### src/rtl/sar_seq_ctrl.sv
// sar_seq_ctrl: successive-approximation sequencer for the SAR ADC datapath.
// Holds the track/hold switch for SAMPLE_CYCLES, then runs a binary search
// over WIDTH bits. Each bit's trial code is held for SETTLE_CYCLES, and the
// comparator decision is taken on the last edge of that window.
// Optional build macro: SAR_CONTINUOUS_EN.
//   undefined : single-shot, DONE returns to IDLE and each conversion needs start.
//   defined   : free-running, DONE goes straight back to SAMPLE and busy stays high.
// All outputs come straight from flops.
module sar_seq_ctrl #(
  parameter int WIDTH         = 8,
  parameter int SAMPLE_CYCLES = 1,
  parameter int SETTLE_CYCLES = 1
) (
  input  logic             clk,
  input  logic             reset,
  input  logic             start,
  input  logic             comp_in,
  output logic             sample,
  output logic [WIDTH-1:0] dac_code,
  output logic             busy,
  output logic             done,
  output logic [WIDTH-1:0] result
);

  localparam int MAX_CYC = (SAMPLE_CYCLES > SETTLE_CYCLES) ? SAMPLE_CYCLES : SETTLE_CYCLES;
  localparam int CNT_W   = $clog2(MAX_CYC) + 1;
  localparam int BIT_W   = $clog2(WIDTH) + 1;

  localparam logic [CNT_W-1:0] SAMPLE_LAST = CNT_W'(SAMPLE_CYCLES - 1);
  localparam logic [CNT_W-1:0] SETTLE_LAST = CNT_W'(SETTLE_CYCLES - 1);
  localparam logic [CNT_W-1:0] CNT_ZERO    = {CNT_W{1'b0}};
  localparam logic [CNT_W-1:0] CNT_ONE     = {{(CNT_W-1){1'b0}}, 1'b1};
  localparam logic [BIT_W-1:0] BIT_ZERO    = {BIT_W{1'b0}};
  localparam logic [BIT_W-1:0] BIT_ONE     = {{(BIT_W-1){1'b0}}, 1'b1};
  localparam logic [BIT_W-1:0] MSB_IDX     = BIT_W'(WIDTH - 1);
  localparam logic [WIDTH-1:0] CODE_ZERO   = {WIDTH{1'b0}};
  localparam logic [WIDTH-1:0] CODE_ONE    = {{(WIDTH-1){1'b0}}, 1'b1};

  typedef enum logic [1:0] {
    ST_IDLE    = 2'd0,
    ST_SAMPLE  = 2'd1,
    ST_CONVERT = 2'd2,
    ST_DONE    = 2'd3
  } state_t;

  state_t           state_r, state_s;
  logic [CNT_W-1:0] cnt_r, cnt_s;
  logic [BIT_W-1:0] bit_r, bit_s;
  logic [WIDTH-1:0] code_r, code_s;
  logic [WIDTH-1:0] result_r, result_s;
  logic             sample_r, sample_s;
  logic             busy_r, busy_s;
  logic             done_r, done_s;
  logic [WIDTH-1:0] trial_bit_s;
  logic [WIDTH-1:0] decided_s;

  // Next-state and next-output logic; every output is precomputed for the coming cycle.
  always_comb begin
    state_s     = state_r;
    cnt_s       = cnt_r;
    bit_s       = bit_r;
    code_s      = code_r;
    result_s    = result_r;
    sample_s    = 1'b0;
    busy_s      = 1'b0;
    done_s      = 1'b0;
    // The bit under trial is the only one the comparator decision can clear.
    trial_bit_s = CODE_ONE << bit_r;
    decided_s   = comp_in ? code_r : (code_r & ~trial_bit_s);

    case (state_r)
      ST_IDLE: begin
        code_s = CODE_ZERO;
        cnt_s  = CNT_ZERO;
        if (start) begin
          state_s  = ST_SAMPLE;
          sample_s = 1'b1;
          busy_s   = 1'b1;
        end else begin
          state_s  = ST_IDLE;
        end
      end

      ST_SAMPLE: begin
        busy_s = 1'b1;
        code_s = CODE_ZERO;
        if (cnt_r == SAMPLE_LAST) begin
          // Leave track mode; the first trial is the MSB alone.
          state_s  = ST_CONVERT;
          cnt_s    = CNT_ZERO;
          bit_s    = MSB_IDX;
          code_s   = CODE_ONE << MSB_IDX;
          sample_s = 1'b0;
        end else begin
          cnt_s    = cnt_r + CNT_ONE;
          sample_s = 1'b1;
        end
      end

      ST_CONVERT: begin
        busy_s = 1'b1;
        if (cnt_r == SETTLE_LAST) begin
          cnt_s = CNT_ZERO;
          if (bit_r == BIT_ZERO) begin
            state_s  = ST_DONE;
            done_s   = 1'b1;
            result_s = decided_s;
            code_s   = decided_s;
          end else begin
            // Keep the decided upper bits and set the next lower bit as the trial.
            bit_s  = bit_r - BIT_ONE;
            code_s = decided_s | (CODE_ONE << (bit_r - BIT_ONE));
          end
        end else begin
          cnt_s = cnt_r + CNT_ONE;
        end
      end

      ST_DONE: begin
        cnt_s = CNT_ZERO;
`ifdef SAR_CONTINUOUS_EN
        // Free-running: start the next sample immediately.
        state_s  = ST_SAMPLE;
        sample_s = 1'b1;
        busy_s   = 1'b1;
        code_s   = CODE_ZERO;
`else
        state_s  = ST_IDLE;
        code_s   = CODE_ZERO;
`endif
      end

      default: begin
        state_s = ST_IDLE;
        cnt_s   = CNT_ZERO;
        bit_s   = BIT_ZERO;
        code_s  = CODE_ZERO;
      end
    endcase
  end

  // State, counter and output registers with synchronous active-low reset.
  always_ff @(posedge clk) begin
    if (!reset) begin
      state_r  <= ST_IDLE;
      cnt_r    <= CNT_ZERO;
      bit_r    <= BIT_ZERO;
      code_r   <= CODE_ZERO;
      result_r <= CODE_ZERO;
      sample_r <= 1'b0;
      busy_r   <= 1'b0;
      done_r   <= 1'b0;
    end else begin
      state_r  <= state_s;
      cnt_r    <= cnt_s;
      bit_r    <= bit_s;
      code_r   <= code_s;
      result_r <= result_s;
      sample_r <= sample_s;
      busy_r   <= busy_s;
      done_r   <= done_s;
    end
  end

  assign sample   = sample_r;
  assign dac_code = code_r;
  assign busy     = busy_r;
  assign done     = done_r;
  assign result   = result_r;

endmodule

### config.mk
export PLATFORM = ihp-sg13g2
export DESIGN_NAME = sar_seq_ctrl
export DESIGN_NICKNAME = d
export VERILOG_FILES = /design/src/rtl/sar_seq_ctrl.sv
export SDC_FILE = /design/constraint.sdc
export NUM_CORES = 1
export LEC_CHECK = 0
export BUFFER_PORTS_ARGS = -buffer_cell sg13g2_buf_2
export CELL_PAD_IN_SITES_DETAIL_PLACEMENT = 1
export CELL_PAD_IN_SITES_GLOBAL_PLACEMENT = 2
export CORE_AREA = 20 20 98 101
export CTS_CLUSTER_DIAMETER = 100
export DETAILED_ROUTE_END_ITERATION = 16
export DIE_AREA = 0 0 118 121
export PLACE_DENSITY = 0.82
export SYNTH_ARGS = -nofsm -noshare
export SYNTH_HDL_FRONTEND = slang
export SYNTH_SLANG_ARGS = --single-unit
### constraint.sdc
create_clock -name clk -period 1 [get_ports clk]
set_input_delay 0.05 -clock clk [delete_from_list [all_inputs] [get_ports clk]]
set_output_delay 0.05 -clock clk [all_outputs]
set_load 0.02 [all_outputs]
* Word level (Yosys, flattened, before mapping)
Index checks and enable logic that the tools add are counted.
W data, S select, Z words.
** Storage, ports and cells
- Register bits :: 26
- Logic and storage cells :: 55
** Operators by class
- Add/subtract/negate cells :: 2
- Shift-type cells :: 2
- Reductions and logical operators :: 9
- Muxes and demuxes :: 21
- Equality and inequality tests :: 7
- Bitwise gates (word level) :: 6
** Operators by type and width (number)
- $mux W8 :: 4
- $pmux W8 S3 :: 1
- $shl A1 B4 Y8 const A :: 2
- $mux W4 :: 3
- $and A8 B8 Y8 :: 1
- $ne A2 B2 Y1 const B :: 4
- $not A8 Y8 :: 1
- $or A8 B8 Y8 :: 1
- $pmux W2 S4 :: 1
- $pmux W4 S2 :: 1
- $mux W2 :: 3
- $pmux W1 S2 :: 3
- $reduce_and A3 Y1 :: 2
- $mux W1 :: 5
- $eq A2 B2 Y1 const B :: 2
- $logic_not A4 Y1 :: 1
- $reduce_and A4 Y1 :: 1
- $reduce_or A2 Y1 :: 2
- $sub A4 B1 Y4 const B :: 1
- $not A1 Y1 :: 3
- $reduce_or A3 Y1 :: 1
- $eq A2 B1 Y1 const B :: 1
- $logic_not A2 Y1 :: 1
- $reduce_bool A2 Y1 :: 1
- $add A1 B1 Y1 const B :: 1

* Longest topological paths before layout
Gate-level depths: netlist of run 1.
- Depth in word-level cells :: 8
- Mapped depth :: 6

* Worst setup path before layout of run 1
No wires, ideal clock.
- Kind :: flip-flop to flip-flop
- From :: register bit_r[2]
- To :: register result_r[1] (netlist: result[1])
- Cell stages (with the launch flop) :: 7
- Setup slack :: 0.118 ns
- Required time :: 0.883 ns
- Path buffers :: 2
- Arrival time :: 0.765 ns
- Cell sequence :: dfrbpq_1 buf_8 nor2_2 nand3_1 buf_4 mux2_1 and2_1
** Between the ends
- Longest elaborated chain between the ends :: 4
- Elaborated cells between the ends (all ways) :: 6
- Classes of those cells :: shift: 1; mux: 1; bitwise: 2; reduce/logical: 2
** Ends and longest elaborated chain
- start, declared :: RTL line 48 : logic [BIT_W-1:0] bit_r, bit_s;
- start signal, assigned :: RTL line 156 : bit_r <= bit_s;
- $shl A1 B4 Y8 :: RTL line 68 : trial_bit_s = CODE_ONE << bit_r;
- $not A8 Y8 :: RTL line 69 : decided_s = comp_in ? code_r : (code_r & ~trial_bit_s);
- $and A8 B8 Y8 :: RTL line 69
- $mux W8 :: RTL line 69
- end signal, assigned :: RTL line 158 : result_r <= result_s;
- end, declared :: RTL line 50 : logic [WIDTH-1:0] result_r, result_s;
Several ways; a longest one is shown, not always the timed one.
A chain may end at the register's enable or synchronous reset.

* Worst setup path in the final report of run 1
- From :: register state_r[1]
- To :: register result_r[7] (netlist: result[7])
** Between the ends
- Longest elaborated chain between the ends :: 2
** Ends and longest elaborated chain
- start, declared :: RTL line 46 : state_t state_r, state_s;
- start signal, assigned :: RTL line 154 : state_r <= state_s;
- $eq A2 B2 Y1 :: RTL line 71 : case (state_r)
- $reduce_and A3 Y1 (no line)
Every way passes these cells.

==> results.rst, run 1 <==
.. list-table::
   :header-rows: 1

   * - Metric
     - Value
   * - Area of the placeable core
     - 5880 µm²
   * - DP HPWL
     - 3260 µm
   * - Number of warnings printed during yosys synthesis
     - 1
   * - CTS tree
     - built
   * - Register bit total from synthesis
     - 25
   * - Number of failing hold endpoints at the final stage
     - 0
   * - Crit path arrival time
     - 1000 ps
   * - Count of final max-slew check failures
     - 0
   * - Maximum fanout count along the critical path
     - 6
   * - Clock net sink count
     - 25
   * - Critical Setup Path Class
     - register to register
   * - Worst skew pair latency
     - 200 ps
   * - Worst-case clock buffer depth
     - 2
   * - Power per unit of standard cell area
     - 767 nW/µm²
   * - Combinational family with the most area after synthesis
     - simple AND/OR/NAND/NOR gates
   * - Horiz. Die Dim
     - 118 µm
   * - Tap cells
     - 0
   * - Number of routed nets with antenna violations
     - 0
   * - Leakage
     - 0.190 µW
   * - Antenna fix cells
     - 0
   * - Critical Path Start Type
     - register
   * - Average vias per placed instance
     - 5.16
   * - Total power
     - 2050 µW
   * - Total setup buffers inserted after CTS
     - 0
   * - Run status
     - finished, final reports clean
   * - Crit. End Element
     - register
   * - Sequential cell area fraction in the yosys report
     - 56.6%
   * - Unrepaired setup endpoints after global routing
     - true
   * - Pins over their fanout limit
     - 0
   * - Final RePlAce weighted congestion
     - 0.478
   * - Final setup fails
     - 0
   * - Post-detailed-routing wire length
     - 4270 µm
   * - CTS Root Cell
     - sg13g2_buf_4
   * - Antenna violations before repair
     - 0
   * - Worst voltage drop across the vdd grid
     - 5220 µV
   * - Port Buffers
     - 22
   * - Y dimension of the die
     - 121 µm
   * - Routed WL per cell
     - 23.2 µm
   * - Global router's overall resource usage
     - 4.36%
   * - Post-Synthesis Mean Instance Area
     - 17.7 µm²
   * - Detailed-route via count
     - 950
   * - Residual overflow from global routing
     - 0
   * - Share of cell area taken by muxes after synthesis
     - 5.87%
   * - Maxcap violations
     - 0
   * - Layout overhead on the synthesized area
     - 23.4%
   * - Wire length of the first global-routing pass
     - 6780 µm
   * - Final period demand of the worst path
     - 927 ps
   * - First-iteration detailed-routing DRC count
     - 36
   * - Deepest level of the CTS H-tree
     - 2
   * - Proportion of layout cells with a drive suffix above 1
     - 19.6%
   * - Max Clock Skew
     - 6.42 ps
   * - Via count of the first global-routing pass
     - 1090
   * - Achievable clock frequency
     - 1080 MHz
   * - CP Data Required Time
     - 1080 ps
   * - Clock buffer count from CTS
     - 5
   * - Gate count of the mapped netlist
     - 122
   * - Area enclosed by the die boundary
     - 14300 µm²
   * - Num rows
     - 20
   * - Transition time at the pin with the least slew margin
     - 184 ps
   * - Area share of xor/xnor cells in the synthesized design
     - 0%
   * - Starting density of the core
     - 36.8%
   * - Compound-gate portion of the synthesized area
     - 10.4%
   * - Simple-gate area share of the yosys netlist
     - 22.3%
   * - Final clock period utilization by the worst path
     - 92.7%
   * - Worst hold slack across all endpoints
     - 28.2 ps
   * - Number of detailed-routing iterations run before antenna repair
     - 4
   * - Maximum number of pins on one net before global-route repair
     - 9
   * - Worst slew margin relative to its limit
     - 92.7%
   * - Layout net count
     - 187
   * - Dominant synthesized flop cell
     - sg13g2_dfrbpq_1
   * - Clock Pin Slew Worst Setup and Hold Paths
     - 50 ps
   * - Number of distinct library cell variants in the gate-level netlist after synthesis
     - 23
   * - Io pins
     - 23
   * - Netlist area before placement
     - 2160 µm²
   * - Drc violations
     - 0
   * - Worst hold path type
     - input port to register
-- synthesized netlist by cell type, types with 2 or more instances --
master	count	area share [%]
sg13g2_a21oi_1	11	4.6
sg13g2_and2_1	10	4.2
sg13g2_nor3_1	7	2.9
sg13g2_o21ai_1	9	3.8
sg13g2_buf_1	2	0.67
sg13g2_dfrbpq_1	25	57
sg13g2_nor2_2	2	1.0
sg13g2_nand2_1	9	3.0
sg13g2_nor2_1	7	2.3
sg13g2_nor2b_1	5	2.1
sg13g2_buf_4	2	1.3
sg13g2_a22oi_1	4	2.0
sg13g2_or2_1	2	0.84
sg13g2_nand3_1	3	1.3
sg13g2_mux2_1	7	5.9
sg13g2_nand2b_1	7	2.9
sg13g2_inv_1	4	1.0
-- flip-flops by register name, indices dropped and copies added (netlist names) --
signal    flops
result        8
dac_code      8
state_r       2
bit_r         4
sample        1
done          1
busy          1
-- final cells by class --
type / count / area (µm²)
multi-input cells: 86 / 846
repair buffers: 36 / 308
fillers: 443 / 3210
clock buffers: 5 / 72.6
inverters: 4 / 21.8
flip-flops and latches: 25 / 1220
clock inverters: 3 / 16.3
tie cells: 25 / 181
-- routing by layer --
metal   global-route usage, %  wire length (µm)
Metal4                  0.207                95
Metal2                   11.4              2430
Metal5                      0                 0
Metal3                   6.53              1750
-- worst max-delay path, stage by stage (launching register included) --
cell and delay (ps):
sg13g2_dfrbpq_1 200, sg13g2_nor2b_2 130, sg13g2_nand3_1 100, sg13g2_buf_2 130, sg13g2_mux2_1 150, sg13g2_and2_1 90
-- logic make-up after synthesis --
group           Yosys count
compound gates           24
buf+inv                  10
flops                    25
mux                       7
other cells               1
simple gates             55
-- worst paths after layout --
path	start	end	slack (ps)	cells after the start
setup / recovery	state_r[1]	result[7]	70	5
hold / removal	start	sample	30	3
setup reg to reg	state_r[1]	result[7]	70	5
hold reg to reg	result[0]	result[0]	320	2
-- where the power goes --
part	switching [µW]	internal [µW]	total, µW
sequential	17.3	1390	1410
clock	231	194	426
combinational	127	86.7	214
total	376	1670	2050
-- timing repair --
item	4_1_cts	5_1_grt
gates resized for setup	0	7
setup endpoints to repair	0	13
hold buffers	0	0
-- placed cells by master (no fill, tap or decap), drive strengths merged, types with 5 or more instances in the layout --
master,synthesis,routed
a21oi,11,11
and2,10,10
buf,6,41
dfrbpq,25,25
inv,4,7
mux2,7,7
nand2,9,9
nand2b,7,7
nor2,9,9
nor2b,5,5
nor3,7,7
o21ai,9,9
tiehi,1,25
-- metrics by stage --
stage | utilization, % | TNS [ps] | worst slack, ps | area, µm² | std cells
after global routing | 45.4 | -10.6 | -10.6 | 2670 | 184
after detailed placement | 43.6 | 0 | 52.7 | 2560 | 176
after global placement | 43.6 | 0 | 69.7 | 2560 | 176
after CTS | 45.1 | 0 | 22.9 | 2650 | 184
after floorplan | - | 0 | 118 | 2340 | 146
final | 45.4 | 0 | 73.2 | 2670 | 184
Power figures use the tool's default switching activity.
==> inputs of run 2 (changes only) <==
--- a/config.mk
+++ b/config.mk
@@ -5,7 +5,7 @@
 export SDC_FILE = /design/constraint.sdc
 export NUM_CORES = 1
 export LEC_CHECK = 0
-export BUFFER_PORTS_ARGS = -buffer_cell sg13g2_buf_2
+export BUFFER_PORTS_ARGS = -buffer_cell sg13g2_buf_1
 export CELL_PAD_IN_SITES_DETAIL_PLACEMENT = 1
 export CELL_PAD_IN_SITES_GLOBAL_PLACEMENT = 2
 export CORE_AREA = 20 20 98 101
==> run 2 against run 1 <==
Against the previous run:
- sequential power about the same
- combinational power decreased by 3%
- first-iteration DRC count increased by 53%
- worst setup slack got worse by 13 ps
- global-route usage decreased by 0.19 points
- clock-buffer cell count unchanged
- total power decreased by 1.1%
- die area unchanged
- hold slack improved by 5.2 ps
- clock skew decreased by 3.4 ps
- critical endpoint is now result[6]
==> results.rst, run 2 (synthesized netlist as in run 1, its figures left out) <==
.. list-table::
   :header-rows: 1

   * - Metric
     - Value
   * - Run status
     - finished, final reports clean
   * - Worst skew pair latency
     - 190 ps
   * - Post-detailed-routing wire length
     - 4160 µm
   * - Cts repair resizes
     - 0
   * - Worst hold path type
     - input port to register
   * - Pins over their fanout limit
     - 0
   * - Port Buffers
     - 22
   * - Critical Setup Path Class
     - register to register
   * - Clock Pin Slew Worst Setup and Hold Paths
     - 50 ps
   * - Clock net sink count
     - 25
   * - Tap cells
     - 0
   * - Number of buffers added to fix hold violations after cts
     - 0
   * - Top metal layer carrying routed signals
     - Metal4
   * - Amount of wire on Metal3 after detailed routing
     - 1690 µm
   * - Routed WL per cell
     - 22.5 µm
   * - Buffers plus inverters on the worst setup path
     - 1
   * - Final clock period utilization by the worst path
     - 93.9%
   * - Average vias per placed instance
     - 5.29
   * - Area enclosed by the die boundary
     - 14300 µm²
   * - Num rows
     - 20
   * - Count of final max-slew check failures
     - 0
   * - Stage delay of the slowest cell on the critical path
     - 180 ps
   * - Final RePlAce weighted congestion
     - 0.479
   * - Unrepaired setup endpoints after global routing
     - false
   * - CTS tree
     - built
   * - Via count of the first global-routing pass
     - 1056
   * - Total setup buffers inserted after CTS
     - 0
   * - First-iteration detailed-routing DRC count
     - 55
   * - CP Data Required Time
     - 1080 ps
   * - CTS Root Cell
     - sg13g2_buf_4
   * - Crit path arrival time
     - 1020 ps
   * - Worst-case clock buffer depth
     - 2
   * - Number of filler cells placed in the layout
     - 430
   * - Commonest non-fill, non-tap cell in the layout
     - sg13g2_buf_1
   * - Crit-path slowest cell
     - sg13g2_dfrbpq_1
   * - Clock buffer count from CTS
     - 5
   * - DP HPWL
     - 3290 µm
   * - Number of failing hold endpoints at the final stage
     - 0
   * - Horiz. Die Dim
     - 118 µm
   * - Critical Path Start Type
     - register
   * - Leakage
     - 0.193 µW
   * - Layout net count
     - 188
   * - Global router's overall resource usage
     - 4.17%
   * - Residual overflow from global routing
     - 0
   * - Worst slew margin relative to its limit
     - 92.2%
   * - Number of detailed-routing iterations run before antenna repair
     - 4
   * - Non-Filler Cell Area, Final
     - 2620 µm²
   * - Proportion of layout cells with a drive suffix above 1
     - 4.86%
   * - Metal4 wirelength from detailed routing
     - 39 µm
   * - Area after DPL
     - 2530 µm²
   * - Io pins
     - 23
   * - Maximum number of pins on one net before global-route repair
     - 9
   * - Antenna fix cells
     - 0
   * - Final period demand of the worst path
     - 939 ps
   * - Number of routed nets with antenna violations
     - 0
   * - Sequence of cells on the critical path
     - nor2b_1, nand3_1, buf_2, mux2_1, and2_1
   * - Worst path top cell family by delay
     - simple AND/OR/NAND/NOR gates
   * - Worst voltage drop across the vdd grid
     - 8600 µV
   * - Total power
     - 2030 µW
   * - Deepest level of the CTS H-tree
     - 2
   * - Final setup fails
     - 0
   * - Crit. End Element
     - register
   * - Detailed-route via count
     - 978
   * - Maxcap violations
     - 0
   * - Drc violations
     - 0
   * - Achievable clock frequency
     - 1060 MHz
   * - Area of the placeable core
     - 5880 µm²
   * - Transition time at the pin with the least slew margin
     - 197 ps
   * - Wl on Metal2
     - 2420 µm
   * - Max Clock Skew
     - 2.98 ps
   * - Starting density of the core
     - 36.8%
   * - Y dimension of the die
     - 121 µm
   * - Layout overhead on the synthesized area
     - 21.2%
   * - Total negative slack for setup checks
     - 0 ps
   * - Power per unit of standard cell area
     - 772 nW/µm²
   * - Highest-count cells in the layout ignoring fill and taps
     - sg13g2_buf_1, sg13g2_dfrbpq_1, sg13g2_tiehi
   * - Maximum fanout count along the critical path
     - 4
   * - Antenna violations before repair
     - 0
   * - Wire length of the first global-routing pass
     - 6570 µm
[run 2: path summary, 6_finish.rpt]
kind | startpoint | endpoint | slack [ps] | depth (start not counted)
setup / recovery | state_r[1] | result[6] | 60 | 5
hold / removal | start | sample | 30 | 3
setup reg to reg | state_r[1] | result[6] | 60 | 5
hold reg to reg | result[0] | result[0] | 320 | 2
[run 2: worst min-delay path, cell delays in order]
cell and delay [ps]:
sg13g2_buf_1 60, sg13g2_nand2b_1 50, sg13g2_nor2_1 40
[run 2: routing by layer]
metal / vias to the layer above / global-route usage [%]
Metal1: 532 / -
Metal2: 434 / 11.3
Metal3: 12 / 6.10
Metal4: 0 / 0
Metal5: - / 0
[run 2: power by group]
part / internal (µW) / switching [µW]
clock: 194 / 218
combinational: 79.0 / 128
sequential: 1390 / 15.2
[run 2: cell type report]
| class | count | area [µm²] | share of cell area [%] |
|---|---|---|---|
| multi-input cells | 86 | 835 | 31.8 |
| clock buffers | 5 | 72.6 | 2.77 |
| tie cells | 25 | 181 | 6.92 |
| clock inverters | 3 | 16.3 | 0.622 |
| inverters | 4 | 21.8 | 0.830 |
| flip-flops and latches | 25 | 1220 | 46.7 |
| repair buffers | 37 | 272 | 10.4 |
[run 2: per-stage QoR]
step | utilization [%] | instances | setup WS (ps) | hold WS (ps)
after floorplan | - | 146 | 118 | 148
after global placement | 43.1 | 177 | 98.8 | 235
after detailed placement | 43.1 | 177 | 79.8 | 238
after CTS | 44.6 | 185 | 22.8 | 27.8
after global routing | 44.6 | 185 | 11.3 | 42.9
final | 44.6 | 185 | 60.6 | 33.4
==> inputs of run 3 (changes only) <==
--- a/config.mk
+++ b/config.mk
@@ -8,10 +8,10 @@
 export BUFFER_PORTS_ARGS = -buffer_cell sg13g2_buf_1
 export CELL_PAD_IN_SITES_DETAIL_PLACEMENT = 1
 export CELL_PAD_IN_SITES_GLOBAL_PLACEMENT = 2
-export CORE_AREA = 20 20 98 101
+export CORE_AREA = 17 17 95 98
 export CTS_CLUSTER_DIAMETER = 100
 export DETAILED_ROUTE_END_ITERATION = 16
-export DIE_AREA = 0 0 118 121
+export DIE_AREA = 0 0 112 115
 export PLACE_DENSITY = 0.82
 export SYNTH_ARGS = -nofsm -noshare
 export SYNTH_HDL_FRONTEND = slang
==> run 3 against run 2 <==
Against the previous run:
- clock skew about the same
- final cell count decreased by 0.54%
- sequential power barely moved
- non-clock buffer count down 1
- first-iteration DRC count rose by 25%
- critical endpoint is now result[3]
==> results.rst, run 3 (synthesized netlist as in run 1, its figures left out) <==
.. list-table::
   :header-rows: 1

   * - Metric
     - Value
   * - Pins over their fanout limit
     - 0
   * - Via count of the first global-routing pass
     - 1050
   * - Average vias per placed instance
     - 5.37
   * - Launching point of the worst reg2reg path
     - state_r[0]
   * - Final clock period utilization by the worst path
     - 92.1%
   * - Crit. End Element
     - register
   * - Max Clock Skew
     - 3.38 ps
   * - Tap cells
     - 0
   * - Drc violations
     - 0
   * - Residual overflow from global routing
     - 0
   * - Amount of wire on Metal3 after detailed routing
     - 1780 µm
   * - Antenna fix cells
     - 0
   * - Proportion of layout cells with a drive suffix above 1
     - 4.89%
   * - R2r worst-path depth
     - 5
   * - Commonest non-fill, non-tap cell in the layout
     - sg13g2_buf_1
   * - Routed WL per cell
     - 21.6 µm
   * - Layout net count
     - 187
   * - Source of the critical timing path
     - state_r[0]
   * - Worst slew margin relative to its limit
     - 92.3%
   * - Busiest metal layer after global routing
     - Metal2
   * - Run status
     - finished, final reports clean
   * - Worst hold slack across all endpoints
     - 37.4 ps
   * - Dpl ws
     - 49.5 ps
   * - Layout overhead on the synthesized area
     - 20.9%
   * - Achievable clock frequency
     - 1090 MHz
   * - Starting density of the core
     - 37.0%
   * - Io pins
     - 23
   * - Detailed-route via count
     - 988
   * - Count of final max-slew check failures
     - 0
   * - Port Buffers
     - 22
   * - Endpoint of the worst setup timing path
     - result[3]
   * - Highest-count cells in the layout ignoring fill and taps
     - sg13g2_buf_1, sg13g2_dfrbpq_1, sg13g2_tiehi
   * - Worst voltage drop across the vdd grid
     - 3090 µV
   * - Slack of the critical path
     - 78.6 ps
   * - Clock net sink count
     - 25
   * - Metal4 routing resource usage after global routing
     - 0%
   * - Unrepaired setup endpoints after global routing
     - false
   * - Number of detailed-routing iterations run before antenna repair
     - 4
   * - Transition time at the pin with the least slew margin
     - 194 ps
   * - Final setup fails
     - 0
   * - Wl on Metal2
     - 2150 µm
   * - Metal4 wirelength from detailed routing
     - 44 µm
   * - Maximum fanout count along the critical path
     - 6
   * - Power per unit of standard cell area
     - 775 nW/µm²
   * - Global-route track usage on Metal3
     - 7.45%
   * - Number of routed nets with antenna violations
     - 0
   * - Worst-case clock buffer depth
     - 2
   * - Maximum number of pins on one net before global-route repair
     - 9
   * - Number of buffers added to fix hold violations after cts
     - 0
   * - CTS tree
     - built
   * - Total negative slack for setup checks
     - 0 ps
   * - Total setup buffers inserted after CTS
     - 0
   * - Metal2 Track Usage GR
     - 12.0%
   * - Antenna violations before repair
     - 0
   * - Worst hold path type
     - input port to register
   * - Post-detailed-routing wire length
     - 3980 µm
   * - CP Data Required Time
     - 1080 ps
   * - Num rows
     - 20
   * - Total power
     - 2030 µW
   * - Area enclosed by the die boundary
     - 12900 µm²
   * - Y dimension of the die
     - 115 µm
   * - Final Core Density
     - 44.8%
   * - Register-to-register setup slack
     - 80 ps
   * - Crit path arrival time
     - 1000 ps
   * - Area of the placeable core
     - 5840 µm²
   * - Wire length of the first global-routing pass
     - 6460 µm
   * - Leakage
     - 0.192 µW
   * - Maxcap violations
     - 0
   * - First-iteration detailed-routing DRC count
     - 69
   * - Deepest level of the CTS H-tree
     - 2
   * - Number of failing hold endpoints at the final stage
     - 0
   * - Clock buffer count from CTS
     - 5
   * - Critical Path Start Type
     - register
   * - Final RePlAce weighted congestion
     - 0.467
   * - DP HPWL
     - 3250 µm
   * - Final period demand of the worst path
     - 921 ps
   * - Global router's overall resource usage
     - 4.70%
   * - Worst skew pair latency
     - 200 ps
   * - Critical Setup Path Class
     - register to register
   * - Horiz. Die Dim
     - 112 µm
   * - Clock Pin Slew Worst Setup and Hold Paths
     - 50 ps
   * - Reg-to-reg critical path endpoint
     - result[3]
   * - CTS Root Cell
     - sg13g2_buf_4
==> run 3: critical path: stages (launching register included) <==
cell and delay, ps:
sg13g2_dfrbpq_1 220, sg13g2_nor2b_1 90, sg13g2_nand3_1 110, sg13g2_buf_2 140, sg13g2_mux2_1 150, sg13g2_and2_1 80
==> run 3: layout make-up <==
cell class	instances	area [µm²]
fillers	422	3230
flip-flops and latches	25	1220
multi-input cells	86	835
repair buffers	36	265
tie cells	25	181
clock buffers	5	72.6
inverters	4	21.8
clock inverters	3	16.3
==> run 3: routing by layer <==
metal   up-vias  part of all wire [%]
Metal5        -                     0
Metal4        0                   1.1
Metal3        6                    45
Metal2      452                    54
Metal1      530                     -
==> run 3: power breakdown <==
group	internal (µW)	switching [µW]
Sequential	1390	17.5
Combinational	77.6	124
Clock	194	223
==> run 3: through the flow <==
step           area, µm²  std cells
2_1_floorplan       2340        146
3_3_place_gp        2520        176
3_5_place_dp        2520        176
4_1_cts             2610        184
5_1_grt             2620        184
6_report            2620        184
==> run 3: worst min path at each step <==
| stage | endpoint | slack (ps) | from | depth (start not counted) |
|---|---|---|---|---|
| 5_1_grt | sample | 30 | start | 3 |
| 4_1_cts | sample | 30 | start | 3 |
| 3_5_place_dp | sample | 240 | start | 3 |
| 2_1_floorplan | state_r[0] | 150 | reset | 2 |
| 3_3_place_gp | sample | 240 | start | 3 |
| 6_report | sample | 40 | start | 3 |
==> run 3: timing repair <==
item / 4_1_cts / 5_1_grt
gates resized for setup: 0 / 2
setup endpoints to repair: 0 / 4
hold endpoints to repair: 0 / 0
